File: src/rtl/uart_frame_arbiter.sv
// uart_frame_arbiter: round-robin arbiter in front of a byte UART.
// Frames 32-bit words as A5,id,d3..d0,xor and paces bytes on tx_done.
module uart_frame_arbiter #(
  parameter logic [7:0] HEADER     = 8'hA5,
  parameter int         GAP_CYCLES = 2,
  parameter int         TIMEOUT    = 600000
) (
  input  logic        clk,
  input  logic        rst_n,
  input  logic        req0,
  input  logic [31:0] data0,
  output logic        ack0,
  input  logic        req1,
  input  logic [31:0] data1,
  output logic        ack1,
  output logic [7:0]  tx_data,
  output logic        tx_send_en,
  input  logic        tx_done,
  output logic        busy,
  output logic        err
);

  localparam int CW = $clog2(TIMEOUT);
  localparam int GW = (GAP_CYCLES > 1) ? $clog2(GAP_CYCLES) : 1;
  localparam int GL = (GAP_CYCLES > 0) ? GAP_CYCLES - 1 : 0;
  localparam logic [CW-1:0] WAIT_LAST = CW'(TIMEOUT - 2);
  localparam logic [GW-1:0] GAP_LAST  = GW'(GL);

  typedef enum logic [2:0] {
    IDLE,
    SEND,
    WAIT,
    GAP,
    DONE
  } state_t;

  state_t        state, state_d;
  logic          gid, gid_d;
  logic [31:0]   word, word_d;
  logic [2:0]    idx, idx_d;
  logic [CW-1:0] wait_cnt, wait_d;
  logic [GW-1:0] gap_cnt, gap_d;
  logic          abort, abort_d;
  logic          rr, rr_d;

  logic          send_d;
  logic [7:0]    data_d;
  logic          ack0_d;
  logic          ack1_d;
  logic          err_d;
  logic          busy_d;

  function automatic logic [7:0] frame_byte(
    input logic [31:0] w,
    input logic        id,
    input logic [2:0]  i
  );
    logic [7:0] src;
    src = {7'd0, id};
    case (i)
      3'd0:    frame_byte = HEADER;
      3'd1:    frame_byte = src;
      3'd2:    frame_byte = w[31:24];
      3'd3:    frame_byte = w[23:16];
      3'd4:    frame_byte = w[15:8];
      3'd5:    frame_byte = w[7:0];
      default: frame_byte = src ^ w[31:24] ^ w[23:16]
                          ^ w[15:8] ^ w[7:0];
    endcase
  endfunction

  always_ff @(posedge clk or negedge rst_n) begin
    if (!rst_n) begin
      state    <= IDLE;
      gid      <= 1'b0;
      word     <= '0;
      idx      <= '0;
      wait_cnt <= '0;
      gap_cnt  <= '0;
      abort    <= 1'b0;
      rr       <= 1'b0;
    end else begin
      state    <= state_d;
      gid      <= gid_d;
      word     <= word_d;
      idx      <= idx_d;
      wait_cnt <= wait_d;
      gap_cnt  <= gap_d;
      abort    <= abort_d;
      rr       <= rr_d;
    end
  end

  always_comb begin
    state_d = state;
    gid_d   = gid;
    word_d  = word;
    idx_d   = idx;
    wait_d  = wait_cnt;
    gap_d   = gap_cnt;
    abort_d = abort;
    rr_d    = rr;
    unique case (state)
      IDLE: begin
        if (req0 || req1) begin
          state_d = SEND;
          gid_d   = (req0 && req1) ? rr : req1;
          word_d  = gid_d ? data1 : data0;
          idx_d   = 3'd0;
          abort_d = 1'b0;
        end
      end
      SEND: begin
        state_d = WAIT;
        wait_d  = '0;
      end
      WAIT: begin
        wait_d = wait_cnt + CW'(1);
        // tx_done has priority over the watchdog on the same cycle
        if (tx_done) begin
          if (idx == 3'd6) begin
            state_d = DONE;
          end else begin
            idx_d = idx + 3'd1;
            if (GAP_CYCLES == 0) begin
              state_d = SEND;
            end else begin
              state_d = GAP;
              gap_d   = '0;
            end
          end
        end else if (wait_cnt == WAIT_LAST) begin
          abort_d = 1'b1;
          state_d = DONE;
        end
      end
      GAP: begin
        if (gap_cnt == GAP_LAST) begin
          state_d = SEND;
        end else begin
          gap_d = gap_cnt + GW'(1);
        end
      end
      DONE: begin
        state_d = IDLE;
        rr_d    = ~gid;
      end
      default: state_d = IDLE;
    endcase
  end

  // outputs are registered from the next state so they align with it
  always_comb begin
    send_d = (state_d == SEND);
    data_d = send_d ? frame_byte(word_d, gid_d, idx_d) : tx_data;
    ack0_d = (state_d == DONE) && !gid_d;
    ack1_d = (state_d == DONE) && gid_d;
    err_d  = (state_d == DONE) && abort_d;
    busy_d = (state_d != IDLE);
  end

  always_ff @(posedge clk or negedge rst_n) begin
    if (!rst_n) begin
      tx_send_en <= 1'b0;
      tx_data    <= '0;
      ack0       <= 1'b0;
      ack1       <= 1'b0;
      err        <= 1'b0;
      busy       <= 1'b0;
    end else begin
      tx_send_en <= send_d;
      tx_data    <= data_d;
      ack0       <= ack0_d;
      ack1       <= ack1_d;
      err        <= err_d;
      busy       <= busy_d;
    end
  end

endmodule

File: config.mk
export PLATFORM = asap7
export DESIGN_NAME = uart_frame_arbiter
export DESIGN_NICKNAME = d
export VERILOG_FILES = /design/src/rtl/uart_frame_arbiter.sv
export SDC_FILE = /design/constraint.sdc
export NUM_CORES = 1
export LEC_CHECK = 0
export ABC_AREA = 0
export CAP_MARGIN = 20
export CORE_ASPECT_RATIO = 1.5
export CORE_UTILIZATION = 55
export CORNER = BC
export CTS_CLUSTER_SIZE = 8
export DETAILED_ROUTE_END_ITERATION = 10
export DONT_BUFFER_PORTS = 1
export PLACE_DENSITY = 0.69
export SLEW_MARGIN = 20
export SYNTH_ARGS = -nofsm -noshare
export SYNTH_HDL_FRONTEND = slang
export SYNTH_SLANG_ARGS = --single-unit
export TNS_END_PERCENT = 10
File: constraint.sdc
# times in ps, capacitances in fF
create_clock -name clk -period 335 [get_ports clk]
set_clock_uncertainty 5 [all_clocks]
set_input_delay 50.25 -clock clk [delete_from_list [all_inputs] [get_ports clk]]
set_output_delay 50.25 -clock clk [all_outputs]
set_load 3 [all_outputs]
Word-level counts from Yosys, hierarchy flattened
Index checks and enable logic that the tools add are counted.
{"block": "word_totals", "word_cells": 75, "out_inout_bits": 13, "reg_bits": 75, "input_bits": 69}
{"block": "op_classes", "n_eq_ne": 15, "mux": 26, "add_sub_neg": 3, "bitwise_logic": 5, "n_reduce_logical": 12}
{"operator": "2-to-1 mux 32 bit", "n": 3}
{"operator": "one-hot mux 8 bit (6 select lines)", "n": 1}
{"operator": "one-hot mux 20 bit (2 select lines)", "n": 1}
{"operator": "2-to-1 mux 3 bit", "n": 8}
{"operator": "XOR 8 bit", "n": 3}
{"operator": "adder 20 x 1 -> 20 bit (second input constant)", "n": 1}
{"operator": "== test 20 bit (second input constant)", "n": 1}
{"operator": "== test 3 bit (second input constant)", "n": 5}
{"operator": "== test 3 x 2 -> 1 bit (second input constant)", "n": 4}
{"operator": "one-hot mux 3 bit (4 select lines)", "n": 1}
{"operator": "== test 3 x 1 -> 1 bit (second input constant)", "n": 3}
{"operator": "2-to-1 mux 1 bit", "n": 9}
{"operator": "XOR 1 x 8 -> 8 bit", "n": 1}
{"operator": "logical NOT 3 bit", "n": 2}
{"operator": "one-hot mux 3 bit (2 select lines)", "n": 1}
{"operator": "logical AND 1 bit", "n": 4}
{"operator": "inequality test 2 bit (second input constant)", "n": 2}
{"operator": "one-hot mux 1 bit (2 select lines)", "n": 2}
{"operator": "nonzero test 2 bit", "n": 2}
{"operator": "adder 3 x 1 -> 3 bit (second input constant)", "n": 1}
{"operator": "AND reduction 3 bit", "n": 1}
{"operator": "nonzero test 3 bit", "n": 1}
{"operator": "adder 1 bit (second input constant)", "n": 1}
{"operator": "logical NOT 1 bit", "n": 1}
{"operator": "other kinds (2)", "n": 2}

Depth between registers and ports, before layout
Gate-level depths: netlist (run 1).
{"block": "depth", "ltp_word": 10, "ltp_mapped": 11, "mapped_depth_nobuf": 8}

Worst setup path before layout (run 1)
Ideal clock, no wire load.
{"block": "synth_timing", "path_kind": "reg2reg", "startpoint": "reg wait_cnt[1]", "endpoint": "reg wait_cnt[19]", "path_buffers": 1, "t_required_ps": 314.5, "arrival_ps": 255.5, "stages_incl_launch_ff": 9, "synth_period_minus_slack_ps": 276.0, "setup_slack_ps": 59.0, "setup_ps": 15.5, "path_cell_list": "DFFASRHQNx1 -> BUFx6f -> OR5x1 -> OR5x1 -> OR3x2 -> OR3x2 -> OR3x2 -> OR3x1 -> AOI22x1"}
{"block": "synth_via", "elab_chain_len": 2}
{"element": "start: declaration", "line_no": "41", "source": "logic [CW-1:0] wait_cnt, wait_d;"}
{"element": "start signal: assignment", "line_no": "87", "source": "wait_cnt <= wait_d;"}
{"element": "adder 20 x 1 -> 20 bit", "line_no": "118", "source": "wait_d = wait_cnt + CW'(1);"}
{"element": "one-hot mux 20 bit (2 select lines)", "line_no": "103", "source": "unique case (state)"}
No other way between the ends.
A chain may end at the register's enable or synchronous reset.

Worst setup path in the final report (run 1)
Ends and elaborated chain as after synthesis.

==> results of run 1 <==
==> per-layer routing <==
layer / up-vias / wire [um]
M3: 258 / 825
M1: 1867 / -
M2: 2836 / 507
M5: 0 / 85
M6: 0 / 0
M7: - / 0
M4: 61 / 111
==> through the flow <==
stage / cells / total power [mW] / instance area [sq um] / hold slack, ps
global placement: 667 / 1.95 / 79.6 / 31.0
finish: 686 / 2.23 / 82.3 / 4.53
detailed placement: 667 / 1.96 / 79.6 / 32.2
floorplan: 592 / 1.87 / 78.7 / 28.3
CTS: 684 / 2.23 / 81.7 / 11.5
global route: 686 / 2.29 / 82.3 / 3.94
==> sequential cells by signal, summed over array words and instances, names as in the netlist, 3 cells and up <==
register and flops:
word 32, tx_data 8, state 3, wait_cnt 20, idx 3
==> worst max path at each step <==
stage	cells after the start	start	endpoint	slack [ps]
after floorplan	8	wait_cnt[1]	wait_cnt[19]	59
after global placement	7	wait_cnt[1]	wait_cnt[19]	44
after detailed placement	7	wait_cnt[1]	wait_cnt[19]	40
after CTS	7	wait_cnt[1]	wait_cnt[19]	37
after global routing	7	wait_cnt[1]	wait_cnt[19]	29
final	7	wait_cnt[1]	wait_cnt[19]	35
==> cell type report <==
class                      count  area, sq um
fill                         721         51.1
multi-input combinational    349         41.6
sequential                    75         28.4
tie                           75         3.28
tap                          104         3.03
inverter                      55         2.43
clock buffer                  14         1.87
timing repair buffer          12         1.56
clock inverter                 2        0.160
==> cell families after synthesis <==
logic type / synth area share (%)
and+or+nand+nor: 17.3
AOI/OAI and AO/OA: 32.2
other: 0.0580
buffers and inverters: 7.15
xor gates and xnor gates: 5.53
DFF: 37.7
==> where the power goes <==
part	internal (mW)	switching, mW	leakage (nW)
clock	0.144	0.119	1.68
sequential	0.479	0.0952	8.56
combinational	0.732	0.657	29.3
total	1.35	0.871	39.5
==> cells in the mapped netlist, types with 6 or more instances <==
cell	count	share of area, %
AO21x1	22	2.6
AOI22x1	7	1.4
OA31x2	27	7.8
OA21x2	47	6.4
OR3x1	17	2.0
XNOR2x2	18	3.8
AND2x2	24	2.8
OR2x2	6	0.70
BUFx2	31	3.0
DFFASRHQNx1	75	38
INVx1	53	3.1
AO22x1	10	1.7
NOR2x1	12	1.4
AO31x2	8	2.5
XOR2x2	8	1.7
AND4x1	6	0.81
AND3x1	36	4.2
OAI21x1	42	6.5
NAND2x1	22	2.6
==> results.py, run 1 <==
metrics = {
    "outcome": {
        "outcome": "complete, no violations",
    },
    "cells_and_area": {
        "diodes": 0,
        "num-nets-final": 646,
        "synthToLayoutAreaGrowth_pct": 9.14,
        "final_layout_size_suffix_gt1_share_pct": 31.8,
        "fin_util_pct": 61.7,
        "layout_common_cells": "75 x DFFASRHQNx1, 75 x TIEHIx1, 53 x INVx1",
    },
    "placed_design": {
        "place_ws_ps": 40.1,
        "dpl.hpwl_mm": 1.16,
        "gp_congestion": 0.572,
        "portBuffers": 0,
    },
    "synthesis": {
        "syn_area_per_cell_sq_um": 0.146,
        "ys_ff_latch": 75,
        "async_flop_share_pct": 100,
        "ys.flop_type": "DFFASRHQNx1",
        "yosysUniqueCellTypes": 39,
        "postSynthCellCount": 518,
        "seq_area_frac_synth_pct": 37.7,
        "synthesis.area_sq_um": 75.4,
        "yosys_warnings": 1,
    },
    "worst_setup_path": {
        "r2r_start": "wait_cnt[1]",
        "rr_worst_depth": 7,
        "cp_slowest_stage_delay_ps": 62,
        "cpLargestDelayFamily": "simple AND/OR/NAND/NOR gates",
        "crit_top_cell": "OR3x2",
        "r2r_slack_ps": 35,
        "cp.required_ps": 363,
        "cp_max_fo": 8,
        "end_kind": "register",
        "slowest_stage": "DFFASRHQNx1",
        "path_class": "register to register",
        "crit_chain": "OR5x1 > OR5x1 > OR3x2 > OR3x2 > OR3x2 > OR3x1 > AOI22x1",
        "cp-start-kind": "register",
        "crit_buf_inv": 0,
        "r2r_end": "wait_cnt[19]",
        "cp.arrival_ps": 329,
    },
    "global_route": {
        "use_m2_pct": 19.3,
        "grt_pass1_vias": 4722,
        "grtUsageTotal_pct": 9.87,
        "grt-ovfl-total": 0,
        "grtUsagem3_pct": 21.7,
        "grt_max_degree": 76,
        "grt_use_m4_pct": 2.59,
        "grt_pass1_wl_mm": 2.37,
        "top_usage_layer": "M3",
    },
    "timing": {
        "layout_setup_ws_ps": 34.6,
        "hold_viol_final": 0,
        "fin_crit_ps": 300,
        "tns_ps": 0,
        "rsz0062_at_grt": "false",
        "worst_slew_pin_slew_ps": 139,
        "fmax_mhz": 3330,
        "finalCritPeriodShare_pct": 89.7,
        "relSlewSlack_pct": 56.7,
        "slew_viol_final": 0,
        "setup_viol": 0,
    },
    "pwr": {
        "p_leak_nw": 39.5,
        "power.density_nw_per_um2": 27000,
        "irDropWorstVdd_mv": 6.90,
    },
    "clock_tree": {
        "cts.sinks": 75,
        "clk_latency_ps": 47,
        "cts.clk_slew.worst_paths_ps": 18,
        "ctsHtreeMaxLevel": 3,
        "cts_resized": 0,
        "cts_tree": "built",
        "root_buffer": "BUFx4",
        "cts_hold_buffers": 1,
        "cts-buffers-inserted": 9,
        "cts_max_path_buffers": 2,
        "postCtsSetupBuffers": 0,
    },
    "floorplan": {
        "initial_core_util_pct": 56.5,
        "fp-row-count": 52,
        "core_sq_um": 133,
        "die_w_um": 11.6,
        "die-area_sq_um": 189,
        "fp.dieH_um": 16.3,
        "ioPinCount": 82,
    },
    "min_path": {
        "hold_path.class": "input port to asynchronous set/reset pin",
    },
    "routing": {
        "ant_nets": 0,
        "drc": 0,
        "drt_iter0_drc": 107,
        "via_per_inst": 7.32,
        "wirelength_mm": 1.53,
        "wl_per_cell_um": 2.23,
        "first_pass_iters": 3,
        "num_vias": 5022,
    },
    "run": {
        "maxCapViolCount": 0,
    },
}
Power figures use the tool's default switching activity.
==> inputs of run 2 (changes only) <==
BUFFER_PORTS_ARGS = -buffer_cell BUFx4_ASAP7_75t_R   (was default)
DONT_BUFFER_PORTS = default   (was 1)
PLACE_DENSITY = 0.74   (was 0.69)
==> run 2 against run 1 <==
Compared with the run above:
- final cell count is 12% higher
- first-iteration DRC count is 10% lower
- sequential power is 1% higher
- core utilization is 5.6 points higher
- count of clock-buffer cells in the layout is 3 lower
- die area stayed put
- design area is 9.1% higher
- critical endpoint is now tx_data[0]
- largest power group unchanged
==> results.py, run 2 (synthesis gave the netlist of run 1 again) <==
metrics = {
    "outcome": {
        "outcome": "complete, no violations",
    },
    "cells_and_area": {
        "synthToLayoutAreaGrowth_pct": 19.0,
        "regMostFlops": "word",
        "final_common_cell": "BUFx4",
        "diodes": 0,
        "num-nets-final": 725,
        "layout_common_cells": "90 x BUFx4, 75 x DFFASRHQNx1, 75 x TIEHIx1",
        "largestRegisters": "word (32), wait_cnt (20), tx_data (8)",
        "final_layout_size_suffix_gt1_share_pct": 39.9,
        "largest_reg_flops": 32,
    },
    "floorplan": {
        "initial_core_util_pct": 56.5,
        "fp.dieH_um": 16.3,
        "die_w_um": 11.6,
        "die-area_sq_um": 189,
        "ioPinCount": 82,
        "fp-row-count": 52,
        "core_sq_um": 133,
    },
    "pwr": {
        "p_leak_nw": 45.1,
        "swShare_pct": 39.3,
        "irDropWorstVdd_mv": 7.25,
        "combPwrFrac_pct": 63.9,
        "intPower_mw": 1.38,
        "pwr-share-clk_pct": 10.5,
        "seq_power_share_pct": 25.5,
        "power.density_nw_per_um2": 25300,
        "power.switching_uw": 893,
    },
    "timing": {
        "rsz0062_at_grt": "false",
        "hold-worst-slack_ps": 12.4,
        "finalCritPeriodShare_pct": 91.3,
        "worst_slew_pin_slew_ps": 187,
        "fmax_mhz": 3270,
        "tns_ps": 0,
        "relSlewSlack_pct": 41.6,
        "setup_viol": 0,
        "hold_viol_final": 0,
        "layout_setup_ws_ps": 29.3,
        "fin_crit_ps": 306,
        "slew_viol_final": 0,
    },
    "run": {
        "maxCapViolCount": 0,
    },
    "routing": {
        "num_vias": 5337,
        "via_per_inst": 6.98,
        "dr_wl_m3_um": 904,
        "first_pass_iters": 4,
        "drc": 0,
        "wirelength_mm": 1.61,
        "wl_m2_um": 520,
        "wl_m4_um": 119,
        "ant_nets": 0,
        "drt_iter0_drc": 96,
        "highest_layer": "M5",
        "wl_per_cell_um": 2.10,
    },
    "placed_design": {
        "gp_congestion": 0.556,
        "place_ws_ps": 35.7,
        "portBuffers": 81,
        "dpl.hpwl_mm": 1.23,
    },
    "global_route": {
        "grt-ovfl-total": 0,
        "grt_pass1_vias": 5289,
        "grt_max_degree": 76,
        "grt_pass1_wl_mm": 2.54,
        "grtUsageTotal_pct": 10.5,
    },
    "clock_tree": {
        "cts_hold_buffers": 0,
        "cts_tree": "built",
        "ctsHtreeMaxLevel": 3,
        "root_buffer": "BUFx4",
        "cts.sinks": 75,
        "cts_max_path_buffers": 2,
        "postCtsSetupBuffers": 0,
        "cts_resized": 0,
        "clk_latency_ps": 47,
        "cts.clk_slew.worst_paths_ps": 19,
        "cts-buffers-inserted": 9,
    },
    "worst_setup_path": {
        "r2r_slack_ps": 29,
        "cp_max_fo": 14,
        "r2r_end": "tx_data[0]",
        "r2r_start": "state[0]",
        "cp-start-kind": "register",
        "rr_worst_depth": 8,
        "path_class": "register to register",
        "cp.required_ps": 372,
        "end_kind": "register",
        "cp.arrival_ps": 343,
    },
    "min_path": {
        "hold_path.class": "input port to asynchronous set/reset pin",
    },
}
[run 2: worst max-delay path, cell delays in order (launching register included)]
cell and delay (ps):
DFFASRHQNx1 71, AND2x2 34, AND2x2 31, AOI22x1 36
INVx1 39, AND2x2 26, OA21x2 17, OA31x2 16
AO221x1 22
[run 2: power groups by stage]
stage               clock [mW]  sequential (mW)  combinational (mW)
floorplan                    0            0.552                1.32
global placement             0            0.587                1.43
detailed placement           0            0.589                1.45
CTS                      0.241            0.580                1.45
global route             0.250            0.587                1.51
finish                   0.239            0.580                1.45
[run 2: worst max-delay path by stage]
stage                           start      endpoint  slack (ps)  cells after the start
final                        state[0]    tx_data[0]          29                      8
after floorplan           wait_cnt[1]  wait_cnt[19]          59                      8
after global routing         state[1]    tx_data[0]          19                      8
after global placement    wait_cnt[1]  wait_cnt[19]          39                      7
after detailed placement     state[0]    tx_data[0]          36                      8
after CTS                    state[0]    tx_data[0]          32                      8
[run 2: through the flow]
stage	power (mW)	utilization, %	area, sq um	cells
after floorplan	1.87	-	78.7	592
after detailed placement	2.04	65.9	88.0	749
final	2.27	67.3	89.8	765
after global routing	2.34	67.3	89.8	765
after CTS	2.27	67.3	89.8	765
after global placement	2.02	65.9	88.0	749
[run 2: area by class of cell]
type,count,area (sq um)
Clock buffer,11,1.39
Clock inverter,5,0.408
Fill cell,746,43.7
Inverter,55,2.43
Multi-Input combinational cell,349,41.6
Sequential cell,75,28.4
Tap cell,104,3.03
Tie cell,75,3.28
Timing Repair Buffer,91,9.26
[run 2: routing by layer]
| layer | vias to the layer above | global-route usage (%) |
|---|---|---|
| M7 | - | 0 |
| M2 | 2933 | 20.9 |
| M5 | 0 | 3.37 |
| M3 | 314 | 24.5 |
| M6 | 0 | 0 |
| M1 | 2025 | - |
| M4 | 65 | 2.11 |
==> inputs of run 3 (changes only) <==
RECOVER_POWER = 100   (was default)
TNS_END_PERCENT = default   (was 10)
clock period = 350 ps   (was 335 ps; I/O delays follow)
==> run 3 against run 2 <==
Compared with the run above:
- power is 5.2% lower
- sequential cell count stayed put
- clock power is 13% lower
- worst hold slack better by 19 ps
- critical path type unchanged
- largest power group unchanged
- core utilization is 0.087 points lower
==> results.py, run 3 (synthesis gave the netlist of run 1 again) <==
metrics = {
    "outcome": {
        "outcome": "complete, no violations",
    },
    "min_path": {
        "hold_path.class": "input port to register",
    },
    "pwr": {
        "seq_power_share_pct": 25.2,
        "irDropWorstVdd_mv": 6.70,
        "power.density_nw_per_um2": 24000,
        "power.switching_uw": 846,
        "p_leak_nw": 44.8,
        "combPwrFrac_pct": 65.1,
        "swShare_pct": 39.3,
        "intPower_mw": 1.31,
        "pwr-share-clk_pct": 9.6,
    },
    "clock_tree": {
        "cts.clk_slew.worst_paths_ps": 19,
        "ctsHtreeMaxLevel": 3,
        "postCtsSetupBuffers": 0,
        "root_buffer": "BUFx4",
        "cts_tree": "built",
        "cts_resized": 0,
        "cts-buffers-inserted": 9,
        "cts.sinks": 75,
        "cts_max_path_buffers": 2,
        "cts_hold_buffers": 0,
        "clk_latency_ps": 48,
    },
    "placed_design": {
        "gp_congestion": 0.567,
        "post_dp_cell_area_sq_um": 88.3,
        "place_ws_ps": 55.0,
        "dpl.hpwl_mm": 1.19,
        "portBuffers": 81,
        "dpl.cell_count": 752,
    },
    "floorplan": {
        "fp.dieH_um": 16.3,
        "die_w_um": 11.6,
        "die-area_sq_um": 189,
        "ioPinCount": 82,
        "core_sq_um": 133,
        "fp-row-count": 52,
        "initial_core_util_pct": 56.5,
    },
    "routing": {
        "first_pass_iters": 4,
        "drc": 0,
        "drt_iter0_drc": 139,
        "wl_m4_um": 120,
        "via_per_inst": 7.01,
        "dr_wl_m3_um": 856,
        "num_vias": 5375,
        "wl_per_cell_um": 2.04,
        "wirelength_mm": 1.56,
        "highest_layer": "M5",
        "wl_m2_um": 523,
        "ant_nets": 0,
    },
    "worst_setup_path": {
        "cp.required_ps": 378,
        "end_kind": "register",
        "cp-start-kind": "register",
        "cp.arrival_ps": 341,
        "cp_max_fo": 13,
        "path_class": "register to register",
    },
    "cells_and_area": {
        "diodes": 0,
        "largestRegisters": "word (32), wait_cnt (20), tx_data (8)",
        "final_layout_size_suffix_gt1_share_pct": 39.5,
        "synthToLayoutAreaGrowth_pct": 18.9,
        "final_common_cell": "BUFx4",
        "num-nets-final": 728,
        "largest_reg_flops": 32,
        "final_cell_area_sq_um": 89.7,
        "layout_common_cells": "89 x BUFx4, 75 x DFFASRHQNx1, 75 x TIEHIx1",
        "regMostFlops": "word",
        "layout.cells.non_filler": 767,
    },
    "timing": {
        "hold-worst-slack_ps": 31.0,
        "setup_viol": 0,
        "finalCritPeriodShare_pct": 89.3,
        "fin_crit_ps": 313,
        "hold_viol_final": 0,
        "rsz0062_at_grt": "false",
        "relSlewSlack_pct": 15.7,
        "tns_ps": 0,
        "worst_slew_pin_slew_ps": 270,
        "fmax_mhz": 3200,
        "layout_setup_ws_ps": 37.4,
        "slew_viol_final": 0,
    },
    "global_route": {
        "grt_pass1_vias": 5284,
        "grt_pass1_wl_mm": 2.49,
        "grt-ovfl-total": 0,
        "grt_max_degree": 76,
        "grtUsageTotal_pct": 10.2,
    },
    "run": {
        "maxCapViolCount": 0,
    },
}
==> run 3: worst max-delay path, stage by stage, from the launching register on <==
cell         delay (ps)
DFFASRHQNx1          65
AND3x1               30
NAND2x1              27
BUFx2                41
AND2x2               26
OR2x2                32
INVx1                27
OA31x2               25
AO221x1              14
==> run 3: per-layer routing <==
| metal | vias to the layer above | GRT usage [%] |
|---|---|---|
| M7 | - | 0 |
| M6 | 0 | 0 |
| M5 | 0 | 3.28 |
| M4 | 69 | 2.21 |
| M3 | 296 | 23.1 |
| M2 | 2980 | 20.9 |
| M1 | 2030 | - |
==> run 3: final timing paths <==
kind	startpoint	end	slack, ps	depth (start not counted)
hold reg to reg	tx_data[2]	tx_data[2]	34	1
max in group asynchronous	rst_n	ack0	234	1
hold / removal	data0[5]	word[5]	31	3
setup / recovery	state[2]	tx_data[0]	37	8
min in group asynchronous	rst_n	word[3]	44	1
setup reg to reg	state[2]	tx_data[0]	37	8
==> run 3: final cells by class <==
cell class,instances,area [sq um]
clock buffer,11,1.27
clock inverter,4,0.306
fill,750,43.8
inverter,55,2.41
multi-input combinational,349,41.5
sequential,75,28.4
tap,104,3.03
tie,75,3.28
timing repair buffer,94,9.42
==> run 3: power groups by stage <==
| stage | combinational [mW] | sequential, mW | clock [mW] |
|---|---|---|---|
| CTS | 1.41 | 0.543 | 0.209 |
| floorplan | 1.26 | 0.529 | 0 |
| global placement | 1.39 | 0.550 | 0 |
| detailed placement | 1.41 | 0.552 | 0 |
| global route | 1.45 | 0.550 | 0.218 |
| finish | 1.40 | 0.543 | 0.208 |
==> run 3: stage by stage <==
| step | power, mW | utilization, % |
|---|---|---|
| floorplan | 1.79 | - |
| global placement | 1.94 | 66.1 |
| detailed placement | 1.96 | 66.1 |
| CTS | 2.16 | 67.3 |
| global route | 2.22 | 67.2 |
| finish | 2.15 | 67.2 |
